This run uses the IHP SG13G2 PDK with a modified .lib file. The gates' delay, capacitance and power values were changed, so the results differ from those of the original IHP SG13G2. The other PDK files (.lef, .gds, wire RC) are unchanged.

==> src/rtl/rst_seq_ctrl_if.sv <==
// Reset-sequencer signal bundle: PLL lock and soft-request inputs, PLL/domain reset and status outputs.
// master = sequencer side, slave = the PLL/SoC side that consumes the resets.
interface rst_seq_ctrl_if #(
  parameter int NUM_DOM = 4
);
  logic               pll_locked;
  logic               soft_rst_req;
  logic               pll_areset;
  logic [NUM_DOM-1:0] dom_rst_n;
  logic               rst_done;
  logic [2:0]         seq_state;

  modport master (
    input  pll_locked, soft_rst_req,
    output pll_areset, dom_rst_n, rst_done, seq_state
  );

  modport slave (
    output pll_locked, soft_rst_req,
    input  pll_areset, dom_rst_n, rst_done, seq_state
  );
endinterface

==> src/rtl/rst_seq_ctrl.sv <==
// Power-on reset sequencer: PLL reset pulse, lock wait, hold, staged domain release; lock timeout retry under RST_SEQ_LOCK_TIMEOUT_EN.
// Latency: lock changes act SYNC_STAGES+1 edges after pll_locked moves; soft_rst_req acts next edge; no backpressure.
module rst_seq_ctrl #(
  parameter int NUM_DOM        = 4,
  parameter int SYNC_STAGES    = 2,
  parameter int PLL_RST_CYCLES = 8,
  parameter int HOLD_CYCLES    = 16,
  parameter int STAGE_GAP      = 4,
  parameter int LOCK_TIMEOUT   = 1000
) (
  input  logic          ext_clk,
  input  logic          ext_rst_n,
  rst_seq_ctrl_if.master sif
);

  typedef enum logic [2:0] {
    PLL_RST   = 3'd0,
    WAIT_LOCK = 3'd1,
    HOLD      = 3'd2,
    RELEASE   = 3'd3,
    RUN       = 3'd4
  } state_t;

  // One shared counter, sized for the longest programmable interval.
  localparam int MAX_A = (PLL_RST_CYCLES > HOLD_CYCLES) ? PLL_RST_CYCLES : HOLD_CYCLES;
  localparam int MAX_B = (STAGE_GAP > LOCK_TIMEOUT) ? STAGE_GAP : LOCK_TIMEOUT;
  localparam int CNT_W = $clog2(((MAX_A > MAX_B) ? MAX_A : MAX_B) + 1);

  localparam logic [CNT_W-1:0] PLL_LAST  = CNT_W'(PLL_RST_CYCLES - 1);
  localparam logic [CNT_W-1:0] HOLD_LAST = CNT_W'(HOLD_CYCLES - 1);
  localparam logic [CNT_W-1:0] GAP_LAST  = CNT_W'(STAGE_GAP - 1);
`ifdef RST_SEQ_LOCK_TIMEOUT_EN
  localparam logic [CNT_W-1:0] TO_LAST   = CNT_W'(LOCK_TIMEOUT - 1);
`endif

  logic [SYNC_STAGES-1:0] rst_sync_q;
  logic [SYNC_STAGES-1:0] lock_sync_q;
  logic                   int_rst_n;
  logic                   lock_s;

  state_t             state_q, state_d;
  logic [CNT_W-1:0]   cnt_q, cnt_d, cnt_inc;
  logic [NUM_DOM-1:0] dom_q, dom_d;
  logic               pll_areset_q, pll_areset_d;

  always_ff @(posedge ext_clk or negedge ext_rst_n) begin
    if (!ext_rst_n) begin
      rst_sync_q  <= '0;
      lock_sync_q <= '0;
    end else begin
      rst_sync_q  <= {rst_sync_q[SYNC_STAGES-2:0], 1'b1};
      lock_sync_q <= {lock_sync_q[SYNC_STAGES-2:0], sif.pll_locked};
    end
  end

  assign int_rst_n = rst_sync_q[SYNC_STAGES-1];
  assign lock_s    = lock_sync_q[SYNC_STAGES-1];
  assign cnt_inc   = (&cnt_q) ? cnt_q : cnt_q + CNT_W'(1);

  always_comb begin
    state_d = state_q;
    cnt_d   = cnt_inc;
    dom_d   = dom_q;
    unique case (state_q)
      PLL_RST: begin
        dom_d = '0;
        if (cnt_q >= PLL_LAST) begin
          state_d = WAIT_LOCK;
          cnt_d   = '0;
        end
      end
      WAIT_LOCK: begin
        dom_d = '0;
`ifdef RST_SEQ_LOCK_TIMEOUT_EN
        if (lock_s) begin
          state_d = HOLD;
          cnt_d   = '0;
        end else if (cnt_q >= TO_LAST) begin
          state_d = PLL_RST;
          cnt_d   = '0;
        end
`else
        cnt_d = '0;
        if (lock_s) state_d = HOLD;
`endif
      end
      HOLD: begin
        if (!lock_s) begin
          state_d = WAIT_LOCK;
          cnt_d   = '0;
          dom_d   = '0;
        end else if (cnt_q >= HOLD_LAST) begin
          cnt_d   = '0;
          dom_d   = NUM_DOM'(1);
          state_d = (NUM_DOM == 1) ? RUN : RELEASE;
        end
      end
      RELEASE: begin
        if (!lock_s) begin
          state_d = WAIT_LOCK;
          cnt_d   = '0;
          dom_d   = '0;
        end else if (cnt_q >= GAP_LAST) begin
          cnt_d = '0;
          dom_d = (dom_q << 1) | NUM_DOM'(1);
          if (&dom_d) state_d = RUN;
        end
      end
      RUN: begin
        cnt_d = '0;
        // Lock loss is tested first so it overrides a simultaneous soft request.
        if (!lock_s) begin
          state_d = WAIT_LOCK;
          dom_d   = '0;
        end else if (sif.soft_rst_req) begin
          state_d = HOLD;
          dom_d   = '0;
        end
      end
      default: begin
        state_d = PLL_RST;
        cnt_d   = '0;
        dom_d   = '0;
      end
    endcase
    pll_areset_d = (state_d == PLL_RST);
  end

  always_ff @(posedge ext_clk or negedge ext_rst_n) begin
    if (!ext_rst_n) begin
      state_q      <= PLL_RST;
      cnt_q        <= '0;
      dom_q        <= '0;
      pll_areset_q <= 1'b1;
    end else if (!int_rst_n) begin
      state_q      <= PLL_RST;
      cnt_q        <= '0;
      dom_q        <= '0;
      pll_areset_q <= 1'b1;
    end else begin
      state_q      <= state_d;
      cnt_q        <= cnt_d;
      dom_q        <= dom_d;
      pll_areset_q <= pll_areset_d;
    end
  end

  assign sif.pll_areset = pll_areset_q;
  assign sif.dom_rst_n  = dom_q;
  assign sif.rst_done   = (state_q == RUN);
  assign sif.seq_state  = state_q;

endmodule

==> src/flat_wrapper.sv <==
// flat-port wrapper written by rule: the top's interface ports become plain ports
module rst_seq_ctrl_flat 
#(
  parameter int NUM_DOM        = 4,
  parameter int SYNC_STAGES    = 2,
  parameter int PLL_RST_CYCLES = 8,
  parameter int HOLD_CYCLES    = 16,
  parameter int STAGE_GAP      = 4,
  parameter int LOCK_TIMEOUT   = 1000
)
  (ext_clk, ext_rst_n, sif_pll_locked, sif_soft_rst_req, sif_pll_areset, sif_dom_rst_n, sif_rst_done, sif_seq_state);
  rst_seq_ctrl_if #(.NUM_DOM(NUM_DOM)) sif_i ();
  input  logic ext_clk;
  input  logic ext_rst_n;
  input wire logic [$bits(sif_i.pll_locked)-1:0] sif_pll_locked;
  input wire logic [$bits(sif_i.soft_rst_req)-1:0] sif_soft_rst_req;
  output wire logic [$bits(sif_i.pll_areset)-1:0] sif_pll_areset;
  output wire logic [$bits(sif_i.dom_rst_n)-1:0] sif_dom_rst_n;
  output wire logic [$bits(sif_i.rst_done)-1:0] sif_rst_done;
  output wire logic [$bits(sif_i.seq_state)-1:0] sif_seq_state;
  assign sif_i.pll_locked = sif_pll_locked;
  assign sif_i.soft_rst_req = sif_soft_rst_req;
  assign sif_pll_areset = sif_i.pll_areset;
  assign sif_dom_rst_n = sif_i.dom_rst_n;
  assign sif_rst_done = sif_i.rst_done;
  assign sif_seq_state = sif_i.seq_state;
  rst_seq_ctrl #(.NUM_DOM(NUM_DOM), .SYNC_STAGES(SYNC_STAGES), .PLL_RST_CYCLES(PLL_RST_CYCLES), .HOLD_CYCLES(HOLD_CYCLES), .STAGE_GAP(STAGE_GAP), .LOCK_TIMEOUT(LOCK_TIMEOUT)) u_core (.ext_clk(ext_clk), .ext_rst_n(ext_rst_n), .sif(sif_i));
endmodule
==> config.mk <==
export PLATFORM = ihp-sg13g2
export DESIGN_NAME = rst_seq_ctrl_flat
export DESIGN_NICKNAME = d
export VERILOG_FILES = /design/src/rtl/rst_seq_ctrl_if.sv /design/src/rtl/rst_seq_ctrl.sv /design/src/flat_wrapper.sv
export SDC_FILE = /design/constraint.sdc
export NUM_CORES = 1
export LEC_CHECK = 0
export BUFFER_PORTS_ARGS = -buffer_cell sg13g2_buf_4
export CAP_MARGIN = 30
export CORE_AREA = 35 35 98 101
export DETAILED_ROUTE_END_ITERATION = 10
export DIE_AREA = 0 0 133 136
export LIB_FILES = /design/modified/sg13g2_stdcell_typ_1p20V_25C.lib
export SLEW_MARGIN = 40
export SYNTH_ARGS = -nofsm -noshare
export SYNTH_HDL_FRONTEND = slang
export SYNTH_SLANG_ARGS = --single-unit
export TNS_END_PERCENT = 10
==> constraint.sdc <==
create_clock -name ext_clk -period 1.15 [get_ports ext_clk]
set_clock_uncertainty 0.05 [all_clocks]
set_input_delay 0.23 -clock ext_clk [delete_from_list [all_inputs] [get_ports ext_clk]]
set_output_delay 0.23 -clock ext_clk [all_outputs]
set_load 0.03 [all_outputs]
==> ihp-sg13g2_excerpts/config.mk <==
# From ihp-sg13g2/config.mk (excerpt)
# The design's config.mk overrides what is set with ?=.
export DONT_USE_CELLS += \
sg13g2_lgcp_1 \
sg13g2_sighold \
sg13g2_slgcp_1 \
sg13g2_dfrbp_2
export IO_PLACER_V ?= Metal2
export IO_PLACER_H ?= Metal3
export CORE_MARGIN ?= 17.5
export PLACE_DENSITY ?= 0.65
export MIN_ROUTING_LAYER    ?= Metal2
export MAX_ROUTING_LAYER    ?= Metal5
==> ihp-sg13g2_excerpts/tech.lef <==
# From ihp-sg13g2/lef/sg13g2_tech.lef (excerpt)
LAYER Metal2
  TYPE ROUTING ;
  DIRECTION VERTICAL ;
  PITCH 0.48 ;
  WIDTH 0.20 ;
END Metal2
LAYER Metal3
  TYPE ROUTING ;
  DIRECTION HORIZONTAL ;
  PITCH 0.42 ;
  WIDTH 0.20 ;
END Metal3
LAYER Metal4
  TYPE ROUTING ;
  DIRECTION VERTICAL ;
  PITCH 0.48 ;
  WIDTH 0.20 ;
END Metal4
LAYER Metal5
  TYPE ROUTING ;
  DIRECTION HORIZONTAL ;
  PITCH 0.42 ;
  WIDTH 0.20 ;
END Metal5
# From ihp-sg13g2/lef/sg13g2_stdcell.lef (excerpt)
SITE CoreSite
  CLASS CORE ;
  SIZE 0.48 BY 3.78 ;
END CoreSite
==> ihp-sg13g2_excerpts/setRC.tcl <==
# From ihp-sg13g2/setRC.tcl (excerpt)
# Resistance in kohm and capacitance in pF, per um of wire. Final timing uses extracted values instead.
set_layer_rc -layer Metal2 -resistance 2.53519E-03 -capacitance 1.69121E-04
set_layer_rc -layer Metal3 -resistance 1.54329E-03 -capacitance 1.82832E-04
set_layer_rc -layer Metal4 -resistance 6.31424E-04 -capacitance 1.66454E-04
set_layer_rc -layer Metal5 -resistance 6.84051E-04 -capacitance 8.57431E-05
set_wire_rc -signal -resistance 2.07259E-03 -capacitance 1.73072E-04
set_wire_rc -clock -resistance 2.48603E-03 -capacitance 1.44812E-04
==> ihp-sg13g2_excerpts/modified/cells.lib <==
/* modified .lib (not the original values) */
/* Excerpt of the modified library that the flow read. Cells: for some kinds of gate, the type with
   the most total area after synthesis of run 1. It also covers part of the worst setup path after
   synthesis of run 1. Delay tables are given for some arcs of that path, cut to the rows and
   columns near its slews and loads. Where several tables fit an arc's edges, the slowest sets its
   delay; tables that set no delay on this path are left out. Further tables are examples, with
   their first few index points only. Other cells, attributes and tables are omitted. */
/* /design/modified/sg13g2_stdcell_typ_1p20V_25C.lib (modified) */
library (sg13g2_stdcell_typ_1p20V_25C) {
  delay_model : table_lookup;
  capacitive_load_unit (1,pf);
  leakage_power_unit : "1pW";
  time_unit : "1ns";
  voltage_unit : "1V";
  nom_voltage : 1.2;
  power_lut_template (POWER_7x7ds1) {
    variable_1 : input_transition_time;
    variable_2 : total_output_net_capacitance;
  }
  lu_table_template (TIMING_DELAY_7x7ds1) {
    variable_1 : input_net_transition;
    variable_2 : total_output_net_capacitance;
  }
  power_lut_template (passive_POWER_7x1ds1) {
    variable_1 : input_transition_time;
  }
  cell (sg13g2_a21oi_1) {
    area : 9.072;
    cell_leakage_power : 46.9356;
    pin (Y) {
      direction : "output";
      function : "!((A1*A2)+B1)";
      timing () {
        related_pin : "A1";
        timing_sense : negative_unate;
        timing_type : combinational;
        cell_rise (TIMING_DELAY_7x7ds1) {
          index_1 ("0.0186, 0.0966, 0.174");
          index_2 ("0.001, 0.0234");
          values ( \
            "0.0295534, 0.112583", \
            "0.0457681, 0.133032", \
            "0.0546441, 0.150225" \
          );
        }
      }
      internal_power () {
        related_pin : "B1";
        rise_power (POWER_7x7ds1) {
          index_1 ("0.0186, 0.0966");
          index_2 ("0.001, 0.0234");
          values ( \
            "0.00330717, 0.00396702", \
            "0.00321951, 0.00360002" \
          );
        }
      }
    }
    pin (A1) {
      direction : "input";
      capacitance : 0.00313448;
    }
    pin (A2) {
      direction : "input";
      capacitance : 0.00317147;
    }
    pin (B1) {
      direction : "input";
      capacitance : 0.00299342;
    }
  }
  cell (sg13g2_and3_1) {
    area : 12.7008;
    cell_leakage_power : 96.7969;
    pin (X) {
      direction : "output";
      function : "(A*B*C)";
      timing () {
        related_pin : "A";
        timing_sense : positive_unate;
        timing_type : combinational;
        cell_rise (TIMING_DELAY_7x7ds1) {
          index_1 ("0.0186, 0.0966, 0.174");
          index_2 ("0.001, 0.0234, 0.039");
          values ( \
            "0.0845064, 0.155578, 0.196903", \
            "0.114398, 0.185949, 0.227545", \
            "0.136158, 0.209152, 0.250768" \
          );
        }
      }
    }
    pin (A) {
      direction : "input";
      capacitance : 0.00238358;
    }
    pin (B) {
      direction : "input";
      capacitance : 0.00236355;
    }
    pin (C) {
      direction : "input";
      capacitance : 0.00237113;
    }
  }
  cell (sg13g2_buf_4) {
    area : 14.5152;
    cell_leakage_power : 158.556;
    pin (X) {
      direction : "output";
      function : "A";
      timing () {
        related_pin : "A";
        timing_sense : positive_unate;
        timing_type : combinational;
        cell_fall (TIMING_DELAY_7x7ds1) {
          index_1 ("0.0186, 0.0966, 0.174");
          index_2 ("0.001, 0.0936, 0.156");
          values ( \
            "0.0549512, 0.111448, 0.142612", \
            "0.0878637, 0.145248, 0.17655", \
            "0.109582, 0.168802, 0.200076" \
          );
        }
      }
    }
    pin (A) {
      direction : "input";
      capacitance : 0.00399832;
    }
  }
  cell (sg13g2_dfrbpq_1) {
    area : 48.9888;
    cell_leakage_power : 188.891;
    pin (Q) {
      direction : "output";
      function : "IQ";
      timing () {
        related_pin : "CLK";
        timing_sense : non_unate;
        timing_type : rising_edge;
        cell_fall (TIMING_DELAY_7x7ds1) {
          index_1 ("0.0186, 0.0966");
          index_2 ("0.001, 0.0234, 0.039");
          values ( \
            "0.134228, 0.181933, 0.212046", \
            "0.166948, 0.214762, 0.244995" \
          );
        }
      }
    }
    pin (CLK) {
      direction : "input";
      capacitance : 0.00276968;
      internal_power () {
        rise_power (passive_POWER_7x1ds1) {
          index_1 ("0.0186, 0.0966");
          values ( \
            "0.0124829, 0.0120464" \
          );
        }
      }
    }
    pin (D) {
      direction : "input";
      capacitance : 0.00141962;
    }
    pin (RESET_B) {
      direction : "input";
      capacitance : 0.00508666;
    }
    ff (IQ,IQN) {
      clear : "RESET_B'";
      clocked_on : "CLK";
      next_state : "D";
    }
  }
  cell (sg13g2_inv_1) {
    area : 5.4432;
    cell_leakage_power : 24.5712;
    pin (Y) {
      direction : "output";
      function : "!(A)";
      timing () {
        related_pin : "A";
        timing_sense : negative_unate;
        timing_type : combinational;
        cell_rise (TIMING_DELAY_7x7ds1) {
          index_1 ("0.0186, 0.0966, 0.174");
          index_2 ("0.001, 0.0234, 0.039");
          values ( \
            "0.0121332, 0.0500892, 0.0756008", \
            "0.0235017, 0.0751536, 0.101682", \
            "0.029181, 0.0950077, 0.12463" \
          );
        }
      }
    }
    pin (A) {
      direction : "input";
      capacitance : 0.00232263;
    }
  }
  cell (sg13g2_nand3_1) {
    area : 9.072;
    cell_leakage_power : 62.7731;
    pin (Y) {
      direction : "output";
      function : "!(A*B*C)";
      timing () {
        related_pin : "C";
        timing_sense : negative_unate;
        timing_type : combinational;
        cell_fall (TIMING_DELAY_7x7ds1) {
          index_1 ("0.174, 0.3294");
          index_2 ("0.001, 0.0234");
          values ( \
            "0.099889, 0.250183", \
            "0.123249, 0.295429" \
          );
        }
      }
      internal_power () {
        related_pin : "C";
        rise_power (POWER_7x7ds1) {
          index_1 ("0.0186, 0.0966, 0.174");
          index_2 ("0.001, 0.0234, 0.039");
          values ( \
            "0.00349256, 0.00351025, 0.00345143", \
            "0.00317727, 0.00335181, 0.0033432", \
            "0.0032662, 0.00326805, 0.00331526" \
          );
        }
      }
    }
    pin (A) {
      direction : "input";
      capacitance : 0.00305256;
    }
    pin (B) {
      direction : "input";
      capacitance : 0.00319006;
    }
    pin (C) {
      direction : "input";
      capacitance : 0.00315792;
    }
  }
  cell (sg13g2_nor2_1) {
    area : 7.2576;
    cell_leakage_power : 59.7049;
    pin (Y) {
      direction : "output";
      function : "!(A+B)";
    }
    pin (A) {
      direction : "input";
      capacitance : 0.00258458;
    }
    pin (B) {
      direction : "input";
      capacitance : 0.0024812;
    }
  }
  cell (sg13g2_nor3_1) {
    area : 9.072;
    pin (Y) {
      direction : "output";
      function : "!(A+B+C)";
      timing () {
        related_pin : "C";
        timing_sense : negative_unate;
        timing_type : combinational;
        cell_rise (TIMING_DELAY_7x7ds1) {
          index_1 ("0.0186, 0.0966");
          index_2 ("0.0234, 0.039");
          values ( \
            "0.153542, 0.23551", \
            "0.171192, 0.253482" \
          );
        }
      }
    }
    pin (A) {
      direction : "input";
      capacitance : 0.00255933;
    }
    pin (B) {
      direction : "input";
      capacitance : 0.00256892;
    }
    pin (C) {
      direction : "input";
      capacitance : 0.00246395;
    }
  }
  cell (sg13g2_o21ai_1) {
    area : 9.072;
    cell_leakage_power : 97.5128;
    pin (Y) {
      direction : "output";
      function : "!((A1+A2)*B1)";
      timing () {
        related_pin : "B1";
        timing_sense : negative_unate;
        timing_type : combinational;
        when : "(!A1 * A2)";
        cell_rise (TIMING_DELAY_7x7ds1) {
          index_1 ("0.0186, 0.0966, 0.174");
          index_2 ("0.001, 0.0234");
          values ( \
            "0.0170373, 0.067511", \
            "0.0324948, 0.0957164", \
            "0.040633, 0.119243" \
          );
        }
      }
    }
    pin (A1) {
      direction : "input";
      capacitance : 0.00306811;
    }
    pin (A2) {
      direction : "input";
      capacitance : 0.00303995;
    }
    pin (B1) {
      direction : "input";
      capacitance : 0.00292076;
    }
  }
  cell (sg13g2_tiehi) {
    area : 7.2576;
    cell_leakage_power : 26.1297;
    pin (L_HI) {
      direction : "output";
      function : "1";
    }
  }
  cell (sg13g2_xnor2_1) {
    area : 14.5152;
    cell_leakage_power : 130.494;
    pin (Y) {
      direction : "output";
      function : "!(A^B)";
      timing () {
        related_pin : "A";
        timing_sense : non_unate;
        timing_type : combinational;
        cell_rise (TIMING_DELAY_7x7ds1) {
          index_1 ("0.0186, 0.0966, 0.174");
          index_2 ("0.001, 0.0234");
          values ( \
            "0.0473246, 0.162181", \
            "0.0712859, 0.190167", \
            "0.0861711, 0.214339" \
          );
        }
      }
    }
    pin (A) {
      direction : "input";
      capacitance : 0.00517205;
    }
    pin (B) {
      direction : "input";
      capacitance : 0.00468125;
    }
  }
}
Results with the modified .lib:
# ---- After elaboration in Yosys (flattened, before gate mapping)
# Index checks and enable logic that the tools add are counted.
dict set report word_totals {
  reg_bits 22
  input_bits 4
  out_inout_bits 9
  word_cells 50
}
dict set report op_classes {
  addsub 1
  n_lt_le_gt_ge 3
  n_eq_ne 7
  n_mux 28
  n_reduce_logical 5
}
# operator n
set op_table {}
lappend op_table {{two-way mux 10 bit} 7}
lappend op_table {{two-way mux 3 bit} 10}
lappend op_table {{case mux 10 bit (3 select lines)} 1}
lappend op_table {{two-way mux 4 bit} 7}
lappend op_table {{case mux 3 bit (5 select lines)} 1}
lappend op_table {{inequality test 4 bit, second input constant} 3}
lappend op_table {{case mux 4 bit (3 select lines)} 1}
lappend op_table {{adder 10 x 1 -> 10 bit, second input constant} 1}
lappend op_table {{greater-or-equal comparator 10 x 2 -> 1 bit, second input constant} 1}
lappend op_table {{greater-or-equal comparator 10 x 3 -> 1 bit, second input constant} 1}
lappend op_table {{greater-or-equal comparator 10 x 4 -> 1 bit, second input constant} 1}
lappend op_table {{AND reduction 10 bit} 1}
lappend op_table {{== test 3 x 2 -> 1 bit, second input constant} 2}
lappend op_table {{logical NOT 3 bit} 2}
lappend op_table {{AND reduction 3 bit} 2}
lappend op_table {{== test 3 x 1 -> 1 bit, second input constant} 1}
lappend op_table {{== test 3 bit, second input constant} 1}
lappend op_table {{two-way mux 1 bit} 1}

# ---- Logic depth before layout (Yosys ltp)
# Gate-level depths: netlist of run 1.
dict set report depth {
  ltp_word 7
  mapped_depth 5
  depth_no_buf 4
}

# ---- Worst setup path after synthesis of run 1
# No wires, ideal clock.
dict set report synth_timing {
  kind {register to register}
  startpoint {register u_core.state_q[0], in the netlist u_core.sif.seq_state[0]}
  endpoint {register u_core.state_q[1], in the netlist u_core.sif.seq_state[1]}
  setup_time_ns 0.105
  arrival_time_ns 0.670
  t_required_ns 0.995
  setup_slack_ns 0.324
  path_stages_with_launch 5
  path_buffers 1
  period_less_slack_ns 0.826
  path_cell_list {dfrbpq_1 > buf_4 > nor3_1 > nand3_1 > o21ai_1}
}
dict set report synth_via {
  elab_chain_cells 3
  word_cells_on_any_way 7
  cone_classes {eq/ne: 4; mux: 2; reduce/logical: 1}
}
# item line
set synth_rtl {}
lappend synth_rtl {{from (decl)} rst_seq_ctrl.sv:41} ;# state_t state_q, state_d;
lappend synth_rtl {{from (signal assigned)} rst_seq_ctrl.sv:141} ;# state_q <= state_d;
lappend synth_rtl {{== test 3 bit} n/a}
lappend synth_rtl {{named net sif_rst_done} flat_wrapper.sv:19} ;# output wire logic [$bits(sif_i.rst_done)-1:0] sif_rst_done;
lappend synth_rtl {{case mux 3 bit (5 select lines)} rst_seq_ctrl.sv:64} ;# unique case (state_q)
lappend synth_rtl {{two-way mux 3 bit} rst_seq_ctrl.sv:135} ;# end else if (!int_rst_n) begin
# The timed path passes the listed nets, and every way through them passes these cells.
# A chain may end at the register's enable or synchronous reset.

# ---- Final worst setup path of run 1
dict set report layout_timing {
  startpoint {register u_core.state_q[0], in the netlist u_core.sif.seq_state[0]}
  endpoint {output port sif_seq_state[0]}
}
# item line
set layout_rtl {}
lappend layout_rtl {{to (decl)} flat_wrapper.sv:20} ;# output wire logic [$bits(sif_i.seq_state)-1:0] sif_seq_state;
# No word-level cell between the ends.

# ---- Use of the excerpt's cells after synthesis of run 1
# lib_cell n area_um2
set synth_cells_by_type {}
lappend synth_cells_by_type {dfrbpq_1 16 783.8}
lappend synth_cells_by_type {a21oi_1 7 63.5}
lappend synth_cells_by_type {nand3_1 7 63.5}
lappend synth_cells_by_type {inv_1 10 54.4}
lappend synth_cells_by_type {o21ai_1 5 45.4}
lappend synth_cells_by_type {nor2_1 5 36.3}
lappend synth_cells_by_type {nor3_1 3 27.2}
lappend synth_cells_by_type {buf_4 1 14.5}
lappend synth_cells_by_type {xnor2_1 1 14.5}
lappend synth_cells_by_type {and3_1 1 12.7}
lappend synth_cells_by_type {tiehi 1 7.3}
lappend synth_cells_by_type {{types not in the excerpt (10)} 27 277.6}
lappend synth_cells_by_type {{all cells} 84 1400.7}

# ---- Slew, load and delay along the worst setup path after synthesis of run 1
# No wires, ideal clock.
dict set report synth_path_start {
  kind {register to register}
  launch_clock_arrival_ns 0.0000
}
# lib_cell pins edge_in_out in_slew_ns fanout load_cap_pF arc_delay_ns out_arrival_ns
set synth_path_arcs {}
lappend synth_path_arcs {dfrbpq_1 {CLK to Q} {rise to fall} 0.0000 3 0.0369 0.2001 0.2001}
lappend synth_path_arcs {buf_4 {A to X} {fall to fall} 0.1033 10 0.0271 0.1059 0.3060}
lappend synth_path_arcs {nor3_1 {C to Y} {fall to rise} 0.0333 2 0.0333 0.2089 0.5149}
lappend synth_path_arcs {nand3_1 {C to Y} {rise to fall} 0.2659 1 0.0028 0.1271 0.6420}
lappend synth_path_arcs {o21ai_1 {B1 to Y} {fall to rise} 0.0707 1 0.0014 0.0284 0.6704}
dict set report synth_path_end {
  arrival_time_ns 0.6704
  t_required_ns 0.9947
  setup_slack_ns 0.3243
}

Results with the modified .lib:
==> results of run 1 <==
==> synthesized netlist by cell type, drive strengths merged <==
cell type | count | share of area [%]
dfrbpq | 16 | 56
nor2 | 5 | 2.6
a22oi | 1 | 0.77
a21o | 4 | 3.6
a221oi | 2 | 2.1
xor2 | 1 | 1.0
o21ai | 5 | 3.2
nand3 | 7 | 4.5
nor3 | 3 | 1.9
nand2b | 1 | 0.65
and2 | 1 | 0.65
tiehi | 1 | 0.52
xnor2 | 1 | 1.0
nand4 | 5 | 3.9
inv | 10 | 3.9
a21oi | 7 | 4.5
nand2 | 7 | 3.6
nor2b | 3 | 1.9
and3 | 1 | 0.91
nor4 | 2 | 1.6
buf | 1 | 1.0
==> worst max-delay path: stages (launching register included) <==
cell and delay [ns]:
dfrbpq_1 0.21, buf_1 0.15, buf_4 0.13
==> power by group through the flow <==
stage | clock network (W) | registers, W | logic (W)
2_1_floorplan | 0 | 0.000885 | 0.0000247
3_3_place_gp | 0 | 0.000885 | 0.0000469
3_5_place_dp | 0 | 0.000887 | 0.0000469
4_1_cts | 0.000249 | 0.000877 | 0.0000471
5_1_grt | 0.000264 | 0.000877 | 0.0000522
6_report | 0.000241 | 0.000877 | 0.0000464
==> kinds of logic (layout without fill, tap and decap cells) <==
group | count (synthesis) | after routing | share of synthesized area [%]
buf+inv | 11 | 30 | 4.922
other cells | 1 | 1 | 0.5181
xor+xnor | 2 | 2 | 2.073
compound gates | 19 | 19 | 14.25
flops | 16 | 16 | 55.96
simple gates | 35 | 35 | 22.28
==> how the worst max path moves through the flow <==
stage	from	end	cells after the start
finish	u_core.sif.seq_state[0]	sif_seq_state[0]	2
detailed placement	u_core.sif.seq_state[0]	u_core.sif.dom_rst_n[2]	5
global placement	u_core.sif.seq_state[0]	u_core.sif.dom_rst_n[2]	5
floorplan	u_core.sif.seq_state[0]	u_core.sif.seq_state[1]	4
global route	u_core.sif.seq_state[0]	sif_seq_state[0]	2
CTS	u_core.sif.seq_state[0]	sif_seq_state[0]	2
==> routing by layer <==
| metal | share of wire, % | track usage (%) | vias to the layer above | routed length [µm] |
|---|---|---|---|---|
| Metal5 | 0 | 0 | - | 0 |
| Metal2 | 48 | 4.310 | 300 | 1187 |
| Metal4 | 0.65 | 0 | 0 | 16 |
| Metal3 | 51 | 3.654 | 4 | 1257 |
| Metal1 | - | - | 342 | - |
==> sequential cells by signal, summed over array words and instances, names as in the netlist <==
register               cells
u_core.lock_sync_q         2
u_core.sif.dom_rst_n       4
u_core.rst_sync_q          2
u_core.sif.seq_state       3
u_core.cnt_q               4
u_core.sif.pll_areset      1
==> area by class of cell <==
cell class	count	area, µm²
tie	1	7.258
timing repair buffer	15	196.0
inverter	10	54.43
clock buffer	5	45.36
fill	243	2175
multi-input combinational	56	540.7
sequential	16	783.8
==> layout by cell type (no fill, tap or decap), drive strengths merged, types with 4 or more instances in the layout <==
master   n
buf     20
dfrbpq  16
inv     10
nand2    7
nand3    7
a21oi    7
nor2     5
nand4    5
o21ai    5
a21o     4
==> through the flow <==
stage                     util (%)  instances  hold slack, ns
after floorplan                  -         84          0.1091
final                        42.80        103         0.09178
after global placement       41.60         98          0.1093
after detailed placement     41.60         98          0.1114
after CTS                    42.80        103         0.08567
after global routing         42.80        103         0.07305
==> summary.md, run 1 <==
| Metric | Value |
|---|---|
| CTS tree | done |
| Distinct cells, synth | 21 |
| Antenna cells | 0 |
| Hold Path Class | input pin to flip-flop |
| CP startpoint kind | flip-flop |
| Reg power frac | 75.3% |
| Placement Cell Area | 0.001582 mm² |
| Vias in the first global route | 652 |
| Clk network pwr share | 20.7% |
| Fmax achieved | 1.073 GHz |
| Row cnt | 16 |
| Critical path required time | 0.87 ns |
| Global-route wire length before repair | 3.816 mm |
| Slew Limit Fails | 0 |
| Num CTS Buffers | 5 |
| Pre-CTS WS | 0.3198 ns |
| Total Routing Usage GR | 1.976% |
| Final net count | 109 |
| Synth Instances | 84 |
| Post-route worst setup slack | 0.2176 ns |
| Slew headroom | 91.96% |
| # H-tree levels | 2 |
| Largest net degree at the start of global routing | 9 |
| Avg Cell Area, Syn | 16.68 µm² |
| Net load switching power | 0.0001488 W |
| Routability cong. | 0.4879 |
| Longest Clk Path Bufs | 2 |
| Final Critical Period | 0.9324 ns |
| Clock latency on the worst-skew pair | 0.16 ns |
| Final Cycle Share | 81.08% |
| Final wirelength | 2.460 mm |
| Maximum vdd drop | 9.077 mV |
| IO Port Bufs | 12 |
| Hpwl dp | 1.985 mm |
| Hold Path Sink | u_core.lock_sync_q[0] |
| WL per Instance | 23.88 µm |
| Worst reg-to-reg setup slack | 0.30 ns |
| Setup violations, final | 0 |
| R2r worst-path depth | 5 |
| Grt ovf | 0 |
| Crit path kind | flip-flop to primary output |
| DR iter-0 viols | 29 |
| Hold-fix buffers at CTS | 0 |
| DRC errors left | 0 |
| Die Area | 0.01809 mm² |
| Post-route ant nets | 0 |
| Outcome | finished, final reports clean |
| Core area | 0.003803 mm² |
| Worst path arrival time | 0.65 ns |
| Worst-margin pin slew | 0.2016 ns |
| Cell area power density | 715.3 mW/mm² |
| Die span in x | 133 µm |
| Final hold violation count | 0 |
| Share of cells above drive strength 1 | 16.50% |
| Mapped Area | 0.001401 mm² |
| P_int | 0.001015 W |
| Reg-to-reg endpoint | u_core.sif.dom_rst_n[2] |
| Largest fanout on the critical path | 7 |
| Initial core utilization | 36.83% |
| Worst r2r src | u_core.sif.seq_state[0] |
| Resized cells post-CTS | 0 |
| Synthesis-to-layout area growth | 16.19% |
| Sequential share of the synthesized area | 55.96% |
| Post-CTS Setup Inserts | 0 |
| Part of the power in combinational logic | 4.0% |
| RSZ-0062 raised after global routing | no |
| Vias | 646 |
| Number of vias per cell | 6.272 |
| Max-fanout violation count | 0 |
| Hold Path Origin | sif_pll_locked |
| Root Buffer | buf_2 |
| Worst setup EP type | primary output |
| I/O Pins | 13 |
| Synth warnings | 1 |
| CTS sink cnt | 16 |
| Leak Pwr | 64.47 nW |
| Hold Crit Depth | 1 |
| Final TNS setup | 0 ns |
| TAP cells | 0 |
| Final instance area | 0.001628 mm² |
| Tot Pwr | 0.001164 W |
| Max Cap Violations | 0 |
| Net count after synthesis | 88 |
| Router iterations before antenna repair | 4 |
| Chip Height | 136 µm |
| Synth Register Bits | 16 |
| Switching share of power | 12.78% |
| Initial antenna violation count | 0 |
| Clk slew on worst S/H paths | 0.04 ns |
Note: power is estimated with default switching activity, not from simulation.
==> run 2, diff against run 1 <==
==> constraint.sdc (replaced) <==
create_clock -name ext_clk -period 0.93 [get_ports ext_clk]
set_clock_uncertainty 0.05 [all_clocks]
set_input_delay 0.186 -clock ext_clk [delete_from_list [all_inputs] [get_ports ext_clk]]
set_output_delay 0.186 -clock ext_clk [all_outputs]
set_load 0.03 [all_outputs]
Results with the modified .lib:
==> run 2 against run 1 <==
Sequential cell count stayed put. Critical path depth rose by 1. Hold slack lost 0.044 ns. Critical endpoint is now sif_rst_done. Largest cell class unchanged. Sequential share of layout area shrank 0.21 points.
==> summary.md, run 2 (synthesized netlist as in run 1, its figures left out) <==
| Metric | Value |
|---|---|
| Slew Limit Fails | 0 |
| Max Cap Violations | 0 |
| Synthesis-to-layout area growth | 16.97% |
| TAP cells | 0 |
| Metal3 wire length | 1.291 mm |
| # H-tree levels | 2 |
| Router iterations before antenna repair | 4 |
| CTS sink cnt | 16 |
| Net load switching power | 0.0001996 W |
| Die span in x | 133 µm |
| Part of the power in combinational logic | 4.1% |
| P_int | 0.001256 W |
| Longest Clk Path Bufs | 2 |
| Largest fanout on the critical path | 8 |
| Hpwl dp | 2.091 mm |
| Worst-margin pin slew | 0.2310 ns |
| Routed wl Metal4 | 9 µm |
| Metal2 wire length | 1.397 mm |
| Most common cell after layout, fill and taps aside | dfrbpq_1 |
| Crit path kind | flip-flop to primary output |
| Post-CTS Setup Inserts | 0 |
| Die Area | 0.01809 mm² |
| Final net count | 109 |
| Row cnt | 16 |
| Global-route wire length before repair | 4.233 mm |
| Slowest cell on the critical path | dfrbpq_2 |
| Tot Pwr | 0.001456 W |
| Initial core utilization | 36.83% |
| Worst setup EP type | primary output |
| Initial antenna violation count | 0 |
| Vias | 652 |
| CP startpoint kind | flip-flop |
| Clk network pwr share | 21.4% |
| Leak Pwr | 65.31 nW |
| Cell area power density | 888.6 mW/mm² |
| Most frequent cells in the layout | 15 x dfrbpq_1, 12 x buf_4, 10 x inv_1 |
| Vias in the first global route | 657 |
| CTS tree | done |
| FILL cells | 230 |
| Final TNS setup | 0 ns |
| Core area | 0.003803 mm² |
| Final hold violation count | 0 |
| Share of cells above drive strength 1 | 19.42% |
| Num CTS Buffers | 5 |
| Outcome | finished, final reports clean |
| Number of vias per cell | 6.330 |
| Setup violations, final | 0 |
| Hold Path Class | input pin to flip-flop |
| Final Critical Period | 0.8807 ns |
| Placement Cell Area | 0.001584 mm² |
| Chip Height | 136 µm |
| Switching share of power | 13.71% |
| Fin cells | 103 |
| Max-fanout violation count | 0 |
| RSZ-0062 raised after global routing | no |
| CP Cell Sequence | buf_1 -> nor3_2 -> buf_4 |
| Largest incremental delay on the critical path | 0.19 ns |
| Maximum vdd drop | 4.044 mV |
| Final instance area | 0.001638 mm² |
| DRC errors left | 0 |
| Clk slew on worst S/H paths | 0.05 ns |
| Largest net degree at the start of global routing | 9 |
| Final wirelength | 2.698 mm |
| Clock latency on the worst-skew pair | 0.17 ns |
| Antenna cells | 0 |
| Grt ovf | 0 |
| DR iter-0 viols | 44 |
| I/O Pins | 13 |
| Post-route ant nets | 0 |
| Critical path required time | 0.69 ns |
| Reg power frac | 74.5% |
| WL per Instance | 26.19 µm |
| Placed cells | 98 |
| Hold-fix buffers at CTS | 0 |
| Root Buffer | buf_2 |
| WP buf/inv | 2 |
| Resized cells post-CTS | 1 |
| Final Cycle Share | 94.70% |
| Fmax achieved | 1.135 GHz |
| Total Routing Usage GR | 2.186% |
| Delay-heaviest family, CP | buffers and inverters |
| Routability cong. | 0.4891 |
| Worst path arrival time | 0.64 ns |
| IO Port Bufs | 12 |
| Slew headroom | 90.79% |
[run 2: cell count changes in the layout (fill, tap and decap cells not counted)]
cell and delta:
nor3_2 +1, buf_1 -1, dfrbpq_1 -1, nor3_1 -1
buf_2 +1, dfrbpq_2 +1
[run 2: stage by stage]
step | utilization, % | hold slack (ns) | setup WS (ns)
after CTS | 42.89 | 0.04289 | 0.005516
after floorplan | - | 0.1091 | 0.1043
final | 43.08 | 0.04754 | 0.04926
after detailed placement | 41.65 | 0.1127 | 0.07823
after global placement | 41.65 | 0.1096 | 0.07928
after global routing | 43.08 | 0.02785 | 0.003872
[run 2: layout make-up]
class | count | area [µm²] | area share, %
sequential | 16 | 785.6 | 47.95
timing repair buffer | 15 | 197.8 | 12.07
clock buffer | 5 | 45.36 | 2.769
multi-input combinational | 56 | 547.9 | 33.44
tie | 1 | 7.258 | 0.4430
inverter | 10 | 54.43 | 3.322
[run 2: final timing paths]
| path | from | slack (ns) | depth (start not counted) | end |
|---|---|---|---|---|
| worst max-delay path | u_core.sif.seq_state[0] | 0.05 | 3 | sif_rst_done |
| worst min-delay path | sif_pll_locked | 0.05 | 1 | u_core.lock_sync_q[0] |
| worst max register to register | u_core.cnt_q[0] | 0.07 | 4 | u_core.cnt_q[2] |
| worst min register to register | u_core.lock_sync_q[0] | 0.12 | 0 | u_core.lock_sync_q[1] |
| max in group asynchronous | ext_rst_n | 0.51 | 2 | u_core.rst_sync_q[0] |
| min in group asynchronous | ext_rst_n | 0.13 | 1 | u_core.rst_sync_q[1] |
[run 2: power groups by stage]
stage / Combinational, W / Sequential [W] / Clock, W
2_1_floorplan: 0.0000306 / 0.00109 / 0
3_3_place_gp: 0.0000578 / 0.00110 / 0
3_5_place_dp: 0.0000595 / 0.00110 / 0
4_1_cts: 0.0000598 / 0.00108 / 0.000315
5_1_grt: 0.0000655 / 0.00108 / 0.000337
6_report: 0.0000595 / 0.00108 / 0.000312
[run 2: per-layer routing]
| metal | up-vias | part of all wire [%] | track usage (%) |
|---|---|---|---|
| Metal5 | - | 0 | 0 |
| Metal4 | 0 | 0.33 | 0 |
| Metal3 | 6 | 48 | 3.674 |
| Metal2 | 300 | 52 | 5.248 |
| Metal1 | 346 | - | - |
[run 2: worst register-to-register path: stages, from the launching register on]
cell      delay [ns]
dfrbpq_1        0.22
nand3_1         0.25
nand4_1         0.11
a21o_1          0.10
a21oi_1         0.04
==> run 3, diff against run 2 <==
--- a/config.mk
+++ b/config.mk
@@ -5,11 +5,11 @@
 export SDC_FILE = /design/constraint.sdc
 export NUM_CORES = 1
 export LEC_CHECK = 0
-export BUFFER_PORTS_ARGS = -buffer_cell sg13g2_buf_4
+export BUFFER_PORTS_ARGS = -buffer_cell sg13g2_buf_2
 export CAP_MARGIN = 30
-export CORE_AREA = 35 35 98 101
+export CORE_MARGIN = 35
+export CORE_UTILIZATION = 25
 export DETAILED_ROUTE_END_ITERATION = 10
-export DIE_AREA = 0 0 133 136
 export LIB_FILES = /design/modified/sg13g2_stdcell_typ_1p20V_25C.lib
 export SLEW_MARGIN = 40
 export SYNTH_ARGS = -nofsm -noshare
Results with the modified .lib:
==> run 3 against run 2 <==
Non-clock buffer count grew 1. Final cell count up 0.97%. Critical path type unchanged. First-iteration DRC count fell by 61%. Worst setup slack better by 0.045 ns. Maximum frequency increased by 5.4%. Clock power grew 42%. Largest cell class unchanged. Hold slack improved by 0.0032 ns. Global-route usage fell by 0.42 points. Register-to-register slack gained 0.04 ns. Critical endpoint unchanged.
==> summary.md, run 3 (synthesized netlist as in run 1, its figures left out) <==
| Metric | Value |
|---|---|
| Part of the power in combinational logic | 3.4% |
| Hold Path Class | input pin to flip-flop |
| Final Critical Period | 0.8353 ns |
| Synthesis-to-layout area growth | 15.03% |
| Net load switching power | 0.0001962 W |
| Core area | 0.005343 mm² |
| Row cnt | 19 |
| # H-tree levels | 2 |
| Antenna cells | 0 |
| Routability cong. | 0.4834 |
| Number of vias per cell | 6.202 |
| Initial antenna violation count | 0 |
| Final hold violation count | 0 |
| Global-route wire length before repair | 4.039 mm |
| CP startpoint kind | flip-flop |
| Cell area power density | 983.2 mW/mm² |
| Vias | 645 |
| Crit path kind | flip-flop to primary output |
| Maximum vdd drop | 10.33 mV |
| Final Cycle Share | 89.81% |
| Num CTS Buffers | 5 |
| CTS sink cnt | 16 |
| Router iterations before antenna repair | 4 |
| Clk slew on worst S/H paths | 0.03 ns |
| Outcome | finished, final reports clean |
| Fin util | 30.15% |
| Slew Limit Fails | 0 |
| Critical path required time | 0.69 ns |
| Share of cells above drive strength 1 | 18.27% |
| Slew headroom | 91.73% |
| Most common cell after layout, fill and taps aside | dfrbpq_1 |
| Die Area | 0.02098 mm² |
| P_int | 0.001388 W |
| Largest fanout on the critical path | 7 |
| CTS tree | done |
| Largest net degree at the start of global routing | 9 |
| Worst path arrival time | 0.60 ns |
| Clock latency on the worst-skew pair | 0.16 ns |
| Vias in the first global route | 670 |
| Hpwl dp | 2.063 mm |
| Root Buffer | buf_4 |
| IO Port Bufs | 12 |
| WL per Instance | 24.33 µm |
| Setup violations, final | 0 |
| Chip Height | 144.9 µm |
| Max-fanout violation count | 0 |
| DR iter-0 viols | 17 |
| Fmax achieved | 1.197 GHz |
| Post-route ant nets | 0 |
| Die span in x | 144.9 µm |
| Switching share of power | 12.39% |
| Final wirelength | 2.530 mm |
| Worst setup EP type | primary output |
| Post-CTS Setup Inserts | 0 |
| DRC errors left | 0 |
| Initial core utilization | 26.21% |
| Grt ovf | 0 |
| RSZ-0062 raised after global routing | no |
| Longest Clk Path Bufs | 2 |
| TAP cells | 0 |
| Most frequent cells in the layout | 16 x dfrbpq_1, 12 x buf_2, 10 x inv_1 |
| Worst-margin pin slew | 0.2073 ns |
| Final TNS setup | 0 ns |
| Leak Pwr | 106.7 nW |
| Final net count | 110 |
| Max Cap Violations | 0 |
| Reg power frac | 68.6% |
| Total Routing Usage GR | 1.769% |
| I/O Pins | 13 |
| Clk network pwr share | 28.0% |
## run 3: cell types whose count changed in the layout (fill, tap and decap cells not counted), sizes merged
cell / previous run / this run
buf: 20 / 21
## run 3: path summary, 6_finish.rpt
kind	to	from	cells past startpoint	slack [ns]
max	sif_rst_done	u_core.sif.seq_state[2]	3	0.09
min	u_core.lock_sync_q[0]	sif_pll_locked	1	0.05
max reg2reg	u_core.cnt_q[2]	u_core.cnt_q[0]	4	0.11
min reg2reg	u_core.lock_sync_q[1]	u_core.lock_sync_q[0]	0	0.12
max in group asynchronous	u_core.lock_sync_q[0]	ext_rst_n	2	0.49
min in group asynchronous	u_core.rst_sync_q[1]	ext_rst_n	1	0.13
## run 3: critical path, stage by stage (launching register included)
cell,delay (ns)
dfrbpq_1,0.21
inv_1,0.05
nor3_2,0.07
buf_4,0.11
## run 3: cell type report
class	count	area, µm²
Inverter	10	54.43
Fill cell	378	3732
Tie cell	1	7.258
Timing Repair Buffer	16	145.2
Multi-Input combinational cell	56	547.9
Clock buffer	5	72.58
Sequential cell	16	783.8
## run 3: power groups by stage
stage / logic (W) / registers, W / clock network [W]
CTS: 0.0000547 / 0.00109 / 0.000453
finish: 0.0000541 / 0.00109 / 0.000443
global placement: 0.0000541 / 0.00110 / 0
floorplan: 0.0000306 / 0.00109 / 0
detailed placement: 0.0000543 / 0.00110 / 0
global route: 0.0000609 / 0.00109 / 0.000483
## run 3: metal layers
layer,wire length [µm],part of all wire [%],track usage [%],vias to the layer above
Metal1,-,-,-,346
Metal2,1294,51,4.005,291
Metal3,1210,48,3.150,8
Metal4,25,0.99,0,0
Metal5,0,0,0,-
## run 3: timing repair
| action | 4_1_cts | 5_1_grt |
|---|---|---|
| hold buffers | 0 | 0 |
| gates resized for setup | 0 | 2 |
| setup endpoints to repair | 0 | 1 |
## run 3: per-stage QoR
stage / total power, W / setup slack, ns / hold WS (ns) / instance area [µm²] / instances
3_5_place_dp: 0.001151 / 0.08778 / 0.1116 / 1526 / 99
3_3_place_gp: 0.001149 / 0.1160 / 0.1094 / 1526 / 99
2_1_floorplan: 0.001124 / 0.1043 / 0.1091 / 1401 / 84
6_report: 0.001584 / 0.09473 / 0.05069 / 1611 / 104
5_1_grt: 0.001633 / 0.03102 / 0.03998 / 1611 / 104
4_1_cts: 0.001595 / 0.03919 / 0.04517 / 1598 / 104
